===== config.mk =====
export PLATFORM = ihp-sg13g2
export DESIGN_NAME = apb_mem_ctrl
export DESIGN_NICKNAME = d
export VERILOG_FILES = /design/src/rtl/apb_mem_pkg.sv /design/src/rtl/apb_mem_ctrl.sv
export SDC_FILE = /design/constraint.sdc
export NUM_CORES = 1
export LEC_CHECK = 0
export BUFFER_PORTS_ARGS = -buffer_cell sg13g2_buf_2
export CAP_MARGIN = 20
export CORE_MARGIN = 25
export CORE_UTILIZATION = 43
export CTS_CLUSTER_DIAMETER = 80
export DETAILED_ROUTE_END_ITERATION = 8
export HOLD_SLACK_MARGIN = 0.12
export PLACE_DENSITY = 0.81
export SLEW_MARGIN = 20
export SYNTH_ARGS = -nofsm -noshare
export SYNTH_HDL_FRONTEND = slang
export SYNTH_SLANG_ARGS = --single-unit

===== constraint.sdc =====
create_clock -name pclk -period 1.1 [get_ports pclk]
set_input_delay 0.055 -clock pclk [delete_from_list [all_inputs] [get_ports pclk]]
set_output_delay 0.055 -clock pclk [all_outputs]
set_load 0.01 [all_outputs]

===== src/rtl/apb_mem_pkg.sv =====
`default_nettype none
// ============================================================================
//  Module      : apb_mem_pkg
//  Description : Shared types and constants for the APB memory controller:
//                FSM state encoding, wait-state ceiling, error counter width
//                and a saturating increment helper.
//  Revision    : 1.0 - initial release
// ============================================================================
package apb_mem_pkg;

    // Controller states: SETUP is accepted in IDLE, ACCESS spans WAIT..DONE
    typedef enum logic [1:0] {
        S_IDLE = 2'd0,
        S_WAIT = 2'd1,
        S_DONE = 2'd2
    } state_e;

    // Largest supported WAIT_STATES value; sizes the wait counter
    localparam int c_WAIT_MAX  = 15;
    localparam int c_CNT_W     = $clog2(c_WAIT_MAX + 1);

    // Width of the errored-transfer counter
    localparam int c_ERR_CNT_W = 8;

    // Increment that sticks at all-ones instead of wrapping
    function automatic logic [c_ERR_CNT_W-1:0] sat_inc(input logic [c_ERR_CNT_W-1:0] v);
        return (&v) ? v : v + 1'b1;
    endfunction

endpackage
`default_nettype wire


===== src/rtl/apb_mem_ctrl.sv =====
`default_nettype none
// ============================================================================
//  Module      : apb_mem_ctrl
//  Description : APB slave bridging to a simple synchronous-write /
//                combinational-read word memory. Programmable wait states,
//                out-of-range detection with PSLVERR and a saturating error
//                counter.
//  Revision    : 1.0 - initial release
// ============================================================================
module apb_mem_ctrl
    import apb_mem_pkg::*;
#(
    parameter int ADDR_W      = 32,
    parameter int LANES       = 4,
    parameter int WORDS       = 256,
    parameter int WAIT_STATES = 0
) (
    input  logic                     pclk,
    input  logic                     presetn,
    input  logic                     psel,
    input  logic                     penable,
    input  logic                     pwrite,
    input  logic [ADDR_W-1:0]        paddr,
    input  logic [8*LANES-1:0]       pwdata,
    input  logic [LANES-1:0]         pstrb,
    output logic [8*LANES-1:0]       prdata,
    output logic                     pready,
    output logic                     pslverr,
    output logic                     mem_wr,
    output logic                     mem_rd,
    output logic [LANES-1:0]         mem_be,
    output logic [$clog2(WORDS)-1:0] mem_address,
    output logic [8*LANES-1:0]       mem_data_in,
    input  logic [8*LANES-1:0]       mem_data_out,
    output logic [c_ERR_CNT_W-1:0]   err_cnt
);

    localparam int c_AW = $clog2(WORDS);
    localparam int c_DW = 8 * LANES;

    // Out-of-range parameter values are clamped into the counter's range
    localparam int                  c_WS_INT = (WAIT_STATES > c_WAIT_MAX) ? c_WAIT_MAX :
                                               (WAIT_STATES < 0)          ? 0 : WAIT_STATES;
    localparam logic [c_CNT_W-1:0]  c_WS     = c_CNT_W'(c_WS_INT);

    // First byte address past the memory; one extra bit so the compare never overflows
    localparam logic [ADDR_W:0]     c_SPAN   = (ADDR_W + 1)'(4 * WORDS);

    state_e                 r_state_q,   w_state_d;
    logic [c_CNT_W-1:0]     r_cnt_q,     w_cnt_d;
    logic                   r_write_q,   w_write_d;
    logic                   r_err_q,     w_err_d;
    logic [c_AW-1:0]        r_addr_q,    w_addr_d;
    logic [c_DW-1:0]        r_wdata_q,   w_wdata_d;
    logic [LANES-1:0]       r_strb_q,    w_strb_d;
    logic [c_ERR_CNT_W-1:0] r_err_cnt_q, w_err_cnt_d;
    logic                   r_pready_q,  w_pready_d;
    logic                   r_pslverr_q, w_pslverr_d;
    logic                   r_mem_wr_q,  w_mem_wr_d;
    logic                   r_mem_rd_q,  w_mem_rd_d;
    logic [LANES-1:0]       r_mem_be_q,  w_mem_be_d;

    logic                   w_setup;
    logic                   w_in_oor;
    logic                   w_enter_done;
    logic                   w_ent_write;
    logic                   w_ent_err;
    logic [LANES-1:0]       w_ent_strb;

    assign w_setup  = psel & ~penable;
    assign w_in_oor = ({1'b0, paddr} >= c_SPAN);

    // Next-state, transfer latches and DONE-cycle output decode
    always_comb begin
        w_state_d    = r_state_q;
        w_cnt_d      = r_cnt_q;
        w_write_d    = r_write_q;
        w_err_d      = r_err_q;
        w_addr_d     = r_addr_q;
        w_wdata_d    = r_wdata_q;
        w_strb_d     = r_strb_q;
        w_err_cnt_d  = r_err_cnt_q;
        w_enter_done = 1'b0;
        // Attributes of the transfer about to enter DONE: straight from the
        // bus when there are no wait states, otherwise from the latches.
        w_ent_write  = r_write_q;
        w_ent_err    = r_err_q;
        w_ent_strb   = r_strb_q;

        case (r_state_q)
            S_IDLE: begin
                if (w_setup) begin
                    w_write_d   = pwrite;
                    w_err_d     = w_in_oor;
                    w_addr_d    = paddr[c_AW+1:2];
                    w_wdata_d   = pwdata;
                    w_strb_d    = pstrb;
                    w_cnt_d     = c_WS;
                    w_ent_write = pwrite;
                    w_ent_err   = w_in_oor;
                    w_ent_strb  = pstrb;
                    if (c_WS == '0) begin
                        w_state_d    = S_DONE;
                        w_enter_done = 1'b1;
                    end else begin
                        w_state_d    = S_WAIT;
                    end
                end
            end
            S_WAIT: begin
                // A master that drops PSEL mid-transfer abandons it silently
                if (!psel) begin
                    w_state_d = S_IDLE;
                    w_cnt_d   = '0;
                end else begin
                    w_cnt_d = r_cnt_q - c_CNT_W'(1);
                    if (r_cnt_q == c_CNT_W'(1)) begin
                        w_state_d    = S_DONE;
                        w_enter_done = 1'b1;
                    end
                end
            end
            S_DONE: begin
                w_state_d = S_IDLE;
                if (r_err_q) begin
                    w_err_cnt_d = sat_inc(r_err_cnt_q);
                end
            end
            default: begin
                w_state_d = S_IDLE;
            end
        endcase

        // Strobes are registered so they are high exactly while in DONE
        w_pready_d  = w_enter_done;
        w_pslverr_d = w_enter_done & w_ent_err;
        w_mem_wr_d  = w_enter_done & w_ent_write & ~w_ent_err;
        w_mem_rd_d  = w_enter_done & ~w_ent_write & ~w_ent_err;
        w_mem_be_d  = w_mem_wr_d ? w_ent_strb : '0;
    end

    // State and output registers; reset clears everything, cancelling any pending write
    always_ff @(posedge pclk or negedge presetn) begin
        if (!presetn) begin
            r_state_q   <= S_IDLE;
            r_cnt_q     <= '0;
            r_write_q   <= 1'b0;
            r_err_q     <= 1'b0;
            r_addr_q    <= '0;
            r_wdata_q   <= '0;
            r_strb_q    <= '0;
            r_err_cnt_q <= '0;
            r_pready_q  <= 1'b0;
            r_pslverr_q <= 1'b0;
            r_mem_wr_q  <= 1'b0;
            r_mem_rd_q  <= 1'b0;
            r_mem_be_q  <= '0;
        end else begin
            r_state_q   <= w_state_d;
            r_cnt_q     <= w_cnt_d;
            r_write_q   <= w_write_d;
            r_err_q     <= w_err_d;
            r_addr_q    <= w_addr_d;
            r_wdata_q   <= w_wdata_d;
            r_strb_q    <= w_strb_d;
            r_err_cnt_q <= w_err_cnt_d;
            r_pready_q  <= w_pready_d;
            r_pslverr_q <= w_pslverr_d;
            r_mem_wr_q  <= w_mem_wr_d;
            r_mem_rd_q  <= w_mem_rd_d;
            r_mem_be_q  <= w_mem_be_d;
        end
    end

    // Read data passes through from the memory only during a valid read's DONE
    assign prdata      = r_mem_rd_q ? mem_data_out : '0;
    assign pready      = r_pready_q;
    assign pslverr     = r_pslverr_q;
    assign mem_wr      = r_mem_wr_q;
    assign mem_rd      = r_mem_rd_q;
    assign mem_be      = r_mem_be_q;
    assign mem_address = r_addr_q;
    assign mem_data_in = r_wdata_q;
    assign err_cnt     = r_err_cnt_q;

endmodule
`default_nettype wire


# After elaboration in Yosys (flattened, before gate mapping)
# Cells that the tools add are included.
# classes
addsub,2
order_cmp,1
eq_ne,5
muxes,19
bitwise,10
reduce_logical,7
# ops
op,count
greater-or-equal comparator 32 x 11 -> 1 bit (second input constant),1
two-way mux 32 bit,1
two-way mux 4 bit,5
adder 8 x 1 -> 8 bit (second input constant),1
one-hot mux 4 bit (2 select lines),1
AND reduction 8 bit,1
two-way mux 1 bit,7
AND 1 bit,6
two-way mux 2 bit,3
AND reduction 2 bit,3
equality test 4 x 1 -> 1 bit (second input constant),1
inverter 1 bit,4
one-hot mux 2 bit (2 select lines),1
subtractor 4 x 1 -> 4 bit (second input constant),1
!= test 3 bit (second input constant),1
AND reduction 3 bit,1
equality test 2 x 1 -> 1 bit (second input constant),1
equality test 2 bit (second input constant),1
zero test 2 bit,1
!= test 2 bit (second input constant),1
one-hot mux 1 bit (2 select lines),1
nonzero test 2 bit,1
# word_totals
reg_bits,68
in_bits,105
elab_cells,57

# Logic depth before layout (Yosys ltp)
# Gate-level depths: netlist of the first run.
# logic_depth
word_depth,7
mapped_depth,5
depth_no_buf,5

# Least setup slack after synthesis of the first run
# OpenSTA, ideal clock, no wires.
# synth_path
path_type,flip-flop to flip-flop
startpoint,register r_err_cnt_q[0] (netlist: err_cnt[0])
endpoint,register r_err_cnt_q[6] (netlist: err_cnt[6])
arrival_ns,0.859
required_time_ns,0.978
slack_ns,0.119
stages_incl_launch_ff,5
path_buffers,0
period_less_slack_ns,0.981
path_cell_list,dfrbpq_1 and4_1 and3_2 and3_1 mux2_1
# synth_between
elab_chain_len,3
elab_cells_between_ends,4
cone_classes,add/sub: 1; bitwise: 1; reduce/logical: 2
# synth_rtl
element,line,rtl
from (decl),apb_mem_ctrl.sv:56,"logic [c_ERR_CNT_W-1:0] r_err_cnt_q, w_err_cnt_d;"
from (signal assigned),apb_mem_ctrl.sv:166,r_err_cnt_q <= w_err_cnt_d;
"parallel branches: the longest is 3 deep, another holds adder 8 x 1 -> 8 bit",--,
# Several ways; the timed one is not identified.
# A chain may end at the register's enable or synchronous reset.

# Worst setup path in the final report of the first run
# layout_path
startpoint,register r_err_cnt_q[1] (netlist: err_cnt[1])
endpoint,register r_err_cnt_q[6] (netlist: err_cnt[6])
# Same word-level chain as after synthesis.

==> out/metrics.sh, run 1 <==
MOST_FREQUENTLY_USED_FLOP_MASTER_AFTER_SYNTHESIS='dfrbpq_1'
FIN_WS_PS=93.2
ARRIVAL_PS=1220
MAXCAP_VIOL_COUNT=0
SYNTH_TOP_CELL_BY_AREA='dfrbpq_1'
YOSYSWARNINGS=1
YOSYSSEQAREASHARE_PCT=63.8
HOLDCRITSTARTPOINT='pwrite'
TIMING.CRITICAL_PATH.REQUIRED_PS=1310
FINALSETUPVIOLCOUNT=0
FINCLKSKEW_PS=3.34
R2R_SETUP_SLACK_PS=90
DRT_PRE_ANTENNA_ITERS=4
HOLD_PATH_CLASS='input pin to flip-flop'
SYNTH.MOST_COMMON_CELL='dfrbpq_1'
PORTBUFFERS=190
NUM_TAP_CELLS=0
SLEW_VIOL_FINAL=0
FIRST_ITER_VIOLATIONS=138
DIE-WIDTH_UM=155
ENDPOINT_KIND='flip-flop'
TOTAL_PLACED_CELLS_INCLUDING_TAP_CELLS=399
FIN_TNS_SETUP_PS=0
CTS_MAX_PATH_BUFFERS=2
CTS_INSERTED_BUFFERS=17
SYNTH.AREA.TOP_CELLS='dfrbpq_1, mux2_1, and2_1'
SYNTH_TOP_AREA_SHARE_PCT=63.8
DRV_FANOUT=1
DP_HPWL_UM=11400
CTSHTREEMAXLEVEL=4
PLACE_CONGESTION=0.663
GRT_FIRST_PASS_WIRELENGTH_UM=22400
CLKTRANSATPATHREGS_PS=30
HOLDPATHSTAGES=3
CP_MAX_FO=5
GRT_REMAINING_OVERFLOW=0
DRIVE_GT1_SHARE_PCT=46.5
FMAX_MHz=993
N_FILL_CELL=396
SYN-MEAN-INSTANCE-AREA_UM2=24.7
POSTSYNTHNETCOUNT=298
CTS_TREE='built'
WORST-SLEW-PIN-TRANSITION_PS=229
ROUTED_VIA_COUNT=2554
CTS_ROOT_BUFFER='buf_4'
AREAGROWTHSYNTHTOFINISH_PCT=72.9
MAPPEDNETLISTAREA_UM2=4760
WORST_R2R_STARTPOINT='err_cnt[1]$_DFFE_PN0P_'
MAXSLEWHEADROOM_PCT=90.9
PLACEMENT_ROWS=27
DIE_AREA_UM2=24100
START_KIND='flip-flop'
TIMING.FINAL.HOLD_VIOLATIONS=0
VIOLATIONS_IN_THE_FINAL_REPORTS='fanout limit'
VIA_COUNT_OF_THE_FIRST_GLOBAL_ROUTING_PASS=2688
SYNTH_CELLS=193
ANTENNA_FOUND_INITIAL=0
CLK-INSERTION-DELAY-LATE_PS=330
NETS=595
DIE_HEIGHT_UM=155
DRC=0
SYNTH.FF_LATCH_COUNT=62
INITIAL_UTILIZATION_PCT=44.6
CORE_AREA_UM2=10700
HOLD_END='mem_rd$_DFF_PN0_'
IO_PINS=193
VDD.IR_DROP.WORST_uV=12000
SETUP_SLACK_AFTER_PLACEMENT_PS=98.7
PLACED_CELL_AREA_UM2=6650
YOSYS.CELL_TYPES.COUNT=26
P_LEAK_nW=244
DETAIL_ROUTE.VIAS_PER_CELL=5.21
R2R_END='err_cnt[6]$_DFFE_PN0P_'
POWER-PER-CELL-AREA_nW_PER_UM2=776
WORST-R2R-CELL-COUNT=4
CRITICAL_PATH_CLASS='flip-flop to flip-flop'
N_ANTENNA_CELL=0
ANTENNA_VIOLATING_NETS_POST_ROUTE=0
UNREPAIRED_SETUP_ENDPOINTS_AFTER_GLOBAL_ROUTING='false'
RUN_STATUS='complete, but fails checks'
YS_TOP_CELLS_BY_COUNT='dfrbpq_1, mux2_1, and2_1, nand2_1'
POST-ROUTE-MIN-PERIOD_PS=1010
CLOCK-SINKS=62
FINALWIRELENGTH_UM=16100
TIMING.FINAL.CRIT_SHARE_PCT=91.5
STDCELL_AREA_UM2=8230
FINAL_CELLS=490
TRACK_USAGE_PCT=8.98
POST_LAYOUT_UTILIZATION_OF_THE_CORE_PCT=77.1
ROUTE.DETAILED.WL_PER_INST_UM=32.9
GRT_MAX_DEGREE=17
-- registers in the layout (all words and copies together) (netlist names) --
signal	count
mem_data_in	32
err_cnt	8
mem_address	8
mem_be	4
r_strb_q	4
mem_rd	1
mem_wr	1
pready	1
pslverr	1
r_err_q	1
r_state_q	1
-- final cells by class --
cell class	count	area (µm²)	share of cell area [%]
Clock buffer	17	392	4.76
Clock inverter	2	10.9	0.132
Inverter	4	34.5	0.419
Multi-Input combinational cell	119	1630	19.9
Sequential cell	62	3040	36.9
Timing Repair Buffer	286	3120	37.9
-- critical path, cell delays in order (launching register included) --
cell,delay [ps]
dfrbpq_1,220
and4_1,190
and3_2,170
and3_1,150
mux2_1,160
-- metal layers --
metal   vias up  track usage [%]  routed length, µm
Metal4        0             1.42                843
Metal3       83             13.4               7060
Metal5        -                0                  0
Metal1     1311                -                  -
Metal2     1160             22.3               8210
-- cell families (layout without fill, tap and decap cells) --
| kind of cell | count (synthesis) | in the layout | share of synthesized area, % |
|---|---|---|---|
| and+or+nand+nor | 64 | 64 | 14.1 |
| DFF | 62 | 62 | 63.8 |
| muxes | 47 | 47 | 17.9 |
| buffers and inverters | 12 | 309 | 2.10 |
| AOI/OAI and AO/OA | 4 | 4 | 0.838 |
| xor gates and xnor gates | 4 | 4 | 1.22 |
-- report_power, final --
group          internal (W)  switching, W
registers           0.00350      0.000163
clock network       0.00110      0.000616
logic              0.000618      0.000397
total               0.00522       0.00118
-- cell usage in the layout, fill, tap and decap left out, types with 2 or more instances in the layout --
master	n
nor2_1	2
buf_2	194
and2_1	33
nand2_1	6
xnor2_1	3
a21oi_1	2
buf_4	4
inv_1	5
nor4_2	6
and3_1	5
buf_1	16
dfrbpq_1	62
mux2_1	47
buf_8	18
dlygate4sd3_1	70
nand2_2	3
and4_1	2
-- worst max-delay path by stage --
stage,start,endpoint,slack (ps)
after floorplan,err_cnt[0]$_DFFE_PN0P_,err_cnt[6]$_DFFE_PN0P_,120
after detailed placement,err_cnt[1]$_DFFE_PN0P_,err_cnt[6]$_DFFE_PN0P_,100
after global placement,err_cnt[1]$_DFFE_PN0P_,err_cnt[6]$_DFFE_PN0P_,130
after global routing,mem_rd$_DFF_PN0_,prdata[3],20
after CTS,paddr[24],pslverr$_DFF_PN0_,50
final,err_cnt[1]$_DFFE_PN0P_,err_cnt[6]$_DFFE_PN0P_,90
-- metrics by stage --
stage / power, W / hold WS [ps]
after floorplan: 0.00398 / 108
after global placement: 0.00449 / 207
after detailed placement: 0.00452 / 206
after CTS: 0.00639 / 244
after global routing: 0.00663 / 225
final: 0.00639 / 241
-- repair_timing --
| item | 4_1_cts | 5_1_grt |
|---|---|---|
| hold buffers | 71 | 0 |
| gates resized for setup | 0 | 2 |
| setup buffers | 0 | 1 |
| endpoints found under the hold margin | 78 | 0 |
| setup endpoints to repair | 0 | 5 |
(Power assumes the default switching activity.)
==> inputs of run 2 (changes only) <==
--- a/config.mk
+++ b/config.mk
@@ -5,12 +5,13 @@
 export SDC_FILE = /design/constraint.sdc
 export NUM_CORES = 1
 export LEC_CHECK = 0
-export BUFFER_PORTS_ARGS = -buffer_cell sg13g2_buf_2
+export BUFFER_PORTS_ARGS = -buffer_cell sg13g2_buf_1
 export CAP_MARGIN = 20
 export CORE_MARGIN = 25
 export CORE_UTILIZATION = 43
 export CTS_CLUSTER_DIAMETER = 80
 export DETAILED_ROUTE_END_ITERATION = 8
+export GPL_TIMING_DRIVEN = 0
 export HOLD_SLACK_MARGIN = 0.12
 export PLACE_DENSITY = 0.81
 export SLEW_MARGIN = 20
==> run 2 against run 1 <==
  * The flow still finishes with violations (fanout limit)
  * Register-to-register slack lost 20 ps
  * Global-route usage rose by 0.23 points
  * Sequential share of layout area up 1.5 points
  * Design area fell by 3.8%
  * Total power shrank 1.7%
  * Hold slack lost 84 ps
  * Routed wire length is 1.4% higher
  * Via count increased by 2.6%
  * Critical path depth is 3 higher
  * First-iteration DRC count grew 25%
  * Core utilization shrank 2.9 points
  * Largest cell class is now flip-flops and latches
==> out/metrics.sh, run 2 (same netlist as run 1, synthesis figures left out) <==
RUN_STATUS='complete, but fails checks'
VIOLATIONS_IN_THE_FINAL_REPORTS='fanout limit'
ANTENNA_FOUND_INITIAL=0
GR-USAGE-METAL4_PCT=0.874
FINCLKSKEW_PS=3.18
TIMING.CRITICAL_PATH.REQUIRED_PS=1310
CTS_TREE='built'
NETS=599
UNREPAIRED_SETUP_ENDPOINTS_AFTER_GLOBAL_ROUTING='false'
DIE_HEIGHT_UM=155
ROUTED_VIA_COUNT=2620
CLKTRANSATPATHREGS_PS=30
CTS_ROOT_BUFFER='buf_4'
GRT_REMAINING_OVERFLOW=0
PLACE_CONGESTION=0.659
PORTBUFFERS=190
DP_HPWL_UM=11400
P_LEAK_nW=253
CTS_INSERTED_BUFFERS=17
WORST_R2R_STARTPOINT='r_state_q[1]$_DFFE_PN0P_'
LAYOUT_COMMONEST_CELL='buf_1'
GRT_FIRST_PASS_WIRELENGTH_UM=22900
INITIAL_UTILIZATION_PCT=44.6
CLOCK-SINKS=62
CTSHTREEMAXLEVEL=4
FMAX_MHz=973
DRC=0
ENDPOINT_KIND='flip-flop'
DIE_AREA_UM2=24100
TIMING.FINAL.CRIT_SHARE_PCT=93.4
PLACED_CELL_AREA_UM2=6270
TIMING.FINAL.HOLD_VIOLATIONS=0
POST_LAYOUT_UTILIZATION_OF_THE_CORE_PCT=74.2
TRACK_USAGE_PCT=9.21
CLK-INSERTION-DELAY-LATE_PS=330
STDCELL_AREA_UM2=7920
NUM_TAP_CELLS=0
MAXCAP_VIOL_COUNT=0
START_KIND='flip-flop'
DRV_FANOUT=1
FINALWIRELENGTH_UM=16300
FIRST_ITER_VIOLATIONS=173
FIN_WS_PS=72.6
POWER-PER-CELL-AREA_nW_PER_UM2=793
LARGEST_REGISTER_FFS=32
GRT_MAX_DEGREE=17
VDD.IR_DROP.WORST_uV=7160
FIN_TNS_SETUP_PS=0
ROUTE.DETAILED.WL_PER_INST_UM=33.1
DRT_PRE_ANTENNA_ITERS=4
METAL3_USAGE_PCT=13.4
HOLD_PATH_CLASS='input pin to async pin'
CRITICAL_PATH_CLASS='flip-flop to flip-flop'
SETUP_SLACK_AFTER_PLACEMENT_PS=-262
POST-ROUTE-MIN-PERIOD_PS=1030
METAL2_LAYER_USAGE_REPORTED_BY_GLOBAL_ROUTE_PCT=23.9
CTS_MAX_PATH_BUFFERS=2
CP_MAX_FO=8
WORST-SLEW-PIN-TRANSITION_PS=247
N_ANTENNA_CELL=0
ANTENNA_VIOLATING_NETS_POST_ROUTE=0
FINALSETUPVIOLCOUNT=0
DRIVE_GT1_SHARE_PCT=8.70
DIE-WIDTH_UM=155
IO_PINS=193
PLACEMENT_ROWS=27
AREAGROWTHSYNTHTOFINISH_PCT=66.4
GRT_BUSIEST_LAYER='Metal2'
LAYOUT_COMMON_CELLS='buf_1, dlygate4sd3_1, dfrbpq_1'
MAXSLEWHEADROOM_PCT=90.1
REPORT.POWER.TOTAL_W=0.00628
SETUP.WORST_PATH.START='r_state_q[1]$_DFFE_PN0P_'
CORE_AREA_UM2=10700
VIA_COUNT_OF_THE_FIRST_GLOBAL_ROUTING_PASS=2676
DETAIL_ROUTE.VIAS_PER_CELL=5.30
ARRIVAL_PS=1240
SLEW_VIOL_FINAL=0
[run 2: changes by cell type in the layout (fill, tap and decap cells not counted), sizes merged]
cell and change:
buf +4
[run 2: per-stage QoR]
stage          cells  hold slack [ps]
2_1_floorplan    193              108
3_3_place_gp     383              243
3_5_place_dp     401              244
4_1_cts          493              165
5_1_grt          494              176
6_report         494              157
[run 2: critical path, stage by stage, from the launching register on]
cell and delay (ps):
dfrbpq_1 190, nor2_2 60, nand2_2 110, inv_8 40, buf_4 110, buf_2 120
buf_8 100, mux2_1 170
[run 2: final cells by class]
cell class / count / area (µm²)
flip-flops and latches: 62 / 3040
repair buffers: 283 / 2760
fillers: 415 / 2760
multi-input cells: 119 / 1620
clock buffers: 17 / 392
plain buffers: 7 / 59.9
inverters: 4 / 34.5
clock inverters: 2 / 10.9
[run 2: timing repair]
item                                    in CTS  in global routing
endpoints found under the setup margin      48                 56
endpoints found under the hold margin       54                  0
gates resized for setup                      9                  9
hold buffers                                72                  0
pin swaps                                    2                  4
setup buffers                                1                  3
[run 2: report_power, final]
group | switching [W] | internal (W)
combinational | 0.000379 | 0.000511
clock | 0.000622 | 0.00110
sequential | 0.000172 | 0.00350
[run 2: per-layer routing]
metal / wire, µm / part of all wire, %
Metal5: 0 / 0
Metal4: 747 / 4.6
Metal3: 7010 / 43
Metal2: 8580 / 53
[run 2: worst paths after layout]
check                           cells past startpoint                     endpoint  slack [ps]
max in group asynchronous                           5   mem_address[2]$_DFFE_PN0P_         390
worst min register to register                      1       err_cnt[3]$_DFFE_PN0P_         290
worst min-delay path                                3  mem_data_in[17]$_DFFE_PN0P_         160
worst max-delay path                                7  mem_data_in[22]$_DFFE_PN0P_          70
worst max register to register                      7  mem_data_in[22]$_DFFE_PN0P_          70
min in group pclk                                   3  mem_data_in[31]$_DFFE_PN0P_         280
==> inputs of run 3 (changes only) <==
--- a/config.mk
+++ b/config.mk
@@ -5,15 +5,16 @@
 export SDC_FILE = /design/constraint.sdc
 export NUM_CORES = 1
 export LEC_CHECK = 0
+export ABC_AREA = 1
 export BUFFER_PORTS_ARGS = -buffer_cell sg13g2_buf_1
 export CAP_MARGIN = 20
 export CORE_MARGIN = 25
-export CORE_UTILIZATION = 43
+export CORE_UTILIZATION = 45
 export CTS_CLUSTER_DIAMETER = 80
 export DETAILED_ROUTE_END_ITERATION = 8
 export GPL_TIMING_DRIVEN = 0
 export HOLD_SLACK_MARGIN = 0.12
-export PLACE_DENSITY = 0.81
+export PLACE_DENSITY = 0.83
 export SLEW_MARGIN = 20
 export SYNTH_ARGS = -nofsm -noshare
 export SYNTH_HDL_FRONTEND = slang
==> run 3 against run 2 <==
  * The run still ends with fanout limit unresolved
  * Clock power hardly changed
  * Sequential power down 2%
  * Global-route usage fell by 0.50 points
  * Sequential share of layout area down 1.4 points
  * Final cell count rose by 13%
  * Core utilization is 2.2 points higher
  * Routed wire length rose by 1.1%
  * Worst setup slack worse by 22 ps
  * Synthesized cell count grew 35%
  * Fmax down 2.1%
  * Die area increased by 1.5%
  * Count of clock-buffer cells in the layout unchanged
  * Largest cell class unchanged
  * Highest routed layer unchanged
==> out/metrics.sh, run 3 <==
RUN_STATUS='complete, but fails checks'
VIOLATIONS_IN_THE_FINAL_REPORTS='fanout limit'
CLK-INSERTION-DELAY-LATE_PS=320
P_LEAK_nW=239
MOST_FREQUENTLY_USED_FLOP_MASTER_AFTER_SYNTHESIS='dfrbpq_1'
POWER.SWITCHING_W=0.00114
ROUTED_VIA_COUNT=2815
ARRIVAL_PS=990
ANTENNA_VIOLATING_NETS_POST_ROUTE=0
POWER_FRAC_SEQ_PCT=57.9
CP_MAX_STAGE_CELL='dfrbpq_2'
CTS_MAX_PATH_BUFFERS=2
DRC=0
LARGEST_DELAY_CONTRIBUTOR_FAMILY_ON_THE_CRITICAL_PATH='buffers and inverters'
CTS_ROOT_BUFFER='buf_4'
POSTSYNTHNETCOUNT=366
ANTENNA_FOUND_INITIAL=0
DRIVE_GT1_SHARE_PCT=8.39
CRITICAL_PATH_BUF_INV_COUNT=4
MAPPEDNETLISTAREA_UM2=5090
DRT_PRE_ANTENNA_ITERS=4
TIMING.FINAL.HOLD_VIOLATIONS=0
FIN_TNS_SETUP_PS=0
SYN-MEAN-INSTANCE-AREA_UM2=19.5
SYNTH.FF_LATCH_COUNT=62
WHS_PS=176
VDD.IR_DROP.WORST_uV=7570
FINALSETUPVIOLCOUNT=0
CLOCK-SINKS=62
GRT_FIRST_PASS_WIRELENGTH_UM=22500
SYNTH.AREA.TOP_CELLS='dfrbpq_1, mux2_1, nand2_1'
DP_HPWL_UM=11900
POWER-PER-CELL-AREA_nW_PER_UM2=756
FMAX_MHz=953
COMB_POWER_SHARE_PCT=14.6
SLOWEST_STAGE_DELAY_CP_PS=220
LAYOUT_COMMONEST_CELL='buf_1'
TRACK_USAGE_PCT=8.72
CELL_INTERNAL_PWR_W=0.00508
YS_TOP_CELLS_BY_COUNT='dfrbpq_1, nand2_1, mux2_1, inv_1, nor2_1'
DRV_FANOUT=1
MAXCAP_VIOL_COUNT=0
NUM_TAP_CELLS=0
PATH_CELLS='buf_1 > buf_4 > nand2_1 > inv_1 > buf_1'
CP_MAX_FO=8
POST-ROUTE-MIN-PERIOD_PS=1050
LAYOUT_COMMON_CELLS='buf_1, dlygate4sd3_1, dfrbpq_1'
CRITICAL_PATH_CLASS='flip-flop to output pin'
DOMINANT_CELL_TYPE_BY_COUNT_ON_THE_CRITICAL_PATH='buf_1'
ROUTE.DETAILED.WL_PER_INST_UM=29.5
REPORT.POWER.TOTAL_W=0.00622
VIA_COUNT_OF_THE_FIRST_GLOBAL_ROUTING_PASS=2797
ENDPOINT_KIND='output pin'
LARGEST_REGISTER_FFS=32
POWER.SWITCHING_FRACTION_PCT=18.3
DIE_AREA_UM2=24500
CTSHTREEMAXLEVEL=4
START_KIND='flip-flop'
SETUP_SLACK_AFTER_PLACEMENT_PS=-299
SYNTH.MOST_COMMON_CELL='dfrbpq_1'
IO_PINS=193
MAXSLEWHEADROOM_PCT=90.6
INITIAL_UTILIZATION_PCT=47.2
P_CLK_SHARE_PCT=27.6
CORE_AREA_UM2=10800
FIN_WS_PS=51.0
PLACEMENT_ROWS=27
SLEW_VIOL_FINAL=0
AREAGROWTHSYNTHTOFINISH_PCT=61.7
HOLD_PATH_CLASS='input pin to async pin'
DIE-WIDTH_UM=156
YOSYSSEQAREASHARE_PCT=59.7
DIE_HEIGHT_UM=156
YOSYSWARNINGS=1
POST_LAYOUT_UTILIZATION_OF_THE_CORE_PCT=76.4
CTS_INSERTED_BUFFERS=17
DETAIL_ROUTE.VIAS_PER_CELL=5.03
YOSYS.CELL_TYPES.COUNT=21
CLKTRANSATPATHREGS_PS=30
SYNTH_TOP_CELL_BY_AREA='dfrbpq_1'
TIMING.FINAL.CRIT_SHARE_PCT=95.4
FINALWIRELENGTH_UM=16500
CTS_TREE='built'
SYNTH_CELLS=261
N_ANTENNA_CELL=0
FINCLKSKEW_PS=6.09
N_FILL_CELL=429
NETS=665
SYNTH_TOP_AREA_SHARE_PCT=59.7
TIMING.CRITICAL_PATH.REQUIRED_PS=1040
PLACE_CONGESTION=0.640
FIRST_ITER_VIOLATIONS=221
GRT_MAX_DEGREE=17
WORST-SLEW-PIN-TRANSITION_PS=235
GRT_REMAINING_OVERFLOW=0
PORTBUFFERS=190
==> run 3: cell types whose count changed in the layout (fill, tap and decap cells not counted), sizes merged, moves of 6 or more <==
cell and change:
nand2 +49, inv +39, and2 -32, nor2 +15, nand3 +7, and3 -6
nor4 -6
==> run 3: kinds of logic (layout without fill, tap and decap cells) <==
| kind of cell | count (synthesis) | after routing | synth area share (%) |
|---|---|---|---|
| flops | 62 | 62 | 59.7 |
| mux | 44 | 44 | 15.7 |
| buf+inv | 53 | 352 | 7.80 |
| xor+xnor | 4 | 4 | 1.14 |
| compound gates | 3 | 3 | 0.535 |
| simple gates | 95 | 95 | 15.2 |
==> run 3: worst min-delay path, cell delays in order <==
cell	delay, ps
buf_1	50
buf_1	110
buf_1	150
==> run 3: final cells by class <==
cell class | count | area [µm²] | share of cell area, %
Buffer | 9 | 158 | 1.92
Clock buffer | 17 | 392 | 4.76
Clock inverter | 2 | 10.9 | 0.132
Inverter | 43 | 236 | 2.87
Multi-Input combinational cell | 146 | 1660 | 20.1
Sequential cell | 62 | 3040 | 36.9
Timing Repair Buffer | 281 | 2740 | 33.2
==> run 3: layer usage <==
layer	global-route usage [%]	wire (µm)	vias up
Metal5	0	0	-
Metal4	0.396	767	0
Metal3	13.2	7250	77
Metal2	22.4	8500	1274
Metal1	-	-	1464
==> run 3: power groups by stage <==
stage                     clock network (W)  logic (W)  registers, W
after floorplan                           0   0.000306       0.00366
after global placement                    0   0.000711       0.00361
after detailed placement                  0   0.000747       0.00361
after CTS                           0.00175   0.000873       0.00359
after global routing                0.00184   0.000988       0.00363
final                               0.00171   0.000906       0.00360
==> run 3: path summary, 6_finish.rpt <==
path / from / endpoint / slack [ps] / cells after the start
max reg2reg: r_state_q[1]$_DFFE_PN0P_ / mem_data_in[0]$_DFFE_PN0P_ / 90 / 6
min reg2reg: r_err_q$_DFF_PN0_ / r_err_q$_DFF_PN0_ / 290 / 2
min in group pclk: pwrite / mem_rd$_DFF_PN0_ / 250 / 3
min: presetn / mem_address[7]$_DFFE_PN0P_ / 180 / 3
max: mem_rd$_DFF_PN0_ / prdata[17] / 50 / 5
max in group asynchronous: presetn / mem_data_in[18]$_DFFE_PN0P_ / 420 / 5
==> run 3: repair_timing <==
action,4_1_cts,5_1_grt
resized for setup,11,9
pin swaps,0,2
hold buffers,57,14
setup buffers,0,2
endpoints found under the hold margin,53,1
cloned,0,0
setup endpoints to repair,56,57
==> run 3: metrics by stage <==
| stage | cells | cell area, µm² |
|---|---|---|
| 6_report | 560 | 8230 |
| 4_1_cts | 545 | 7970 |
| 3_3_place_gp | 451 | 6470 |
| 3_5_place_dp | 470 | 6610 |
| 2_1_floorplan | 261 | 5090 |
| 5_1_grt | 560 | 8230 |
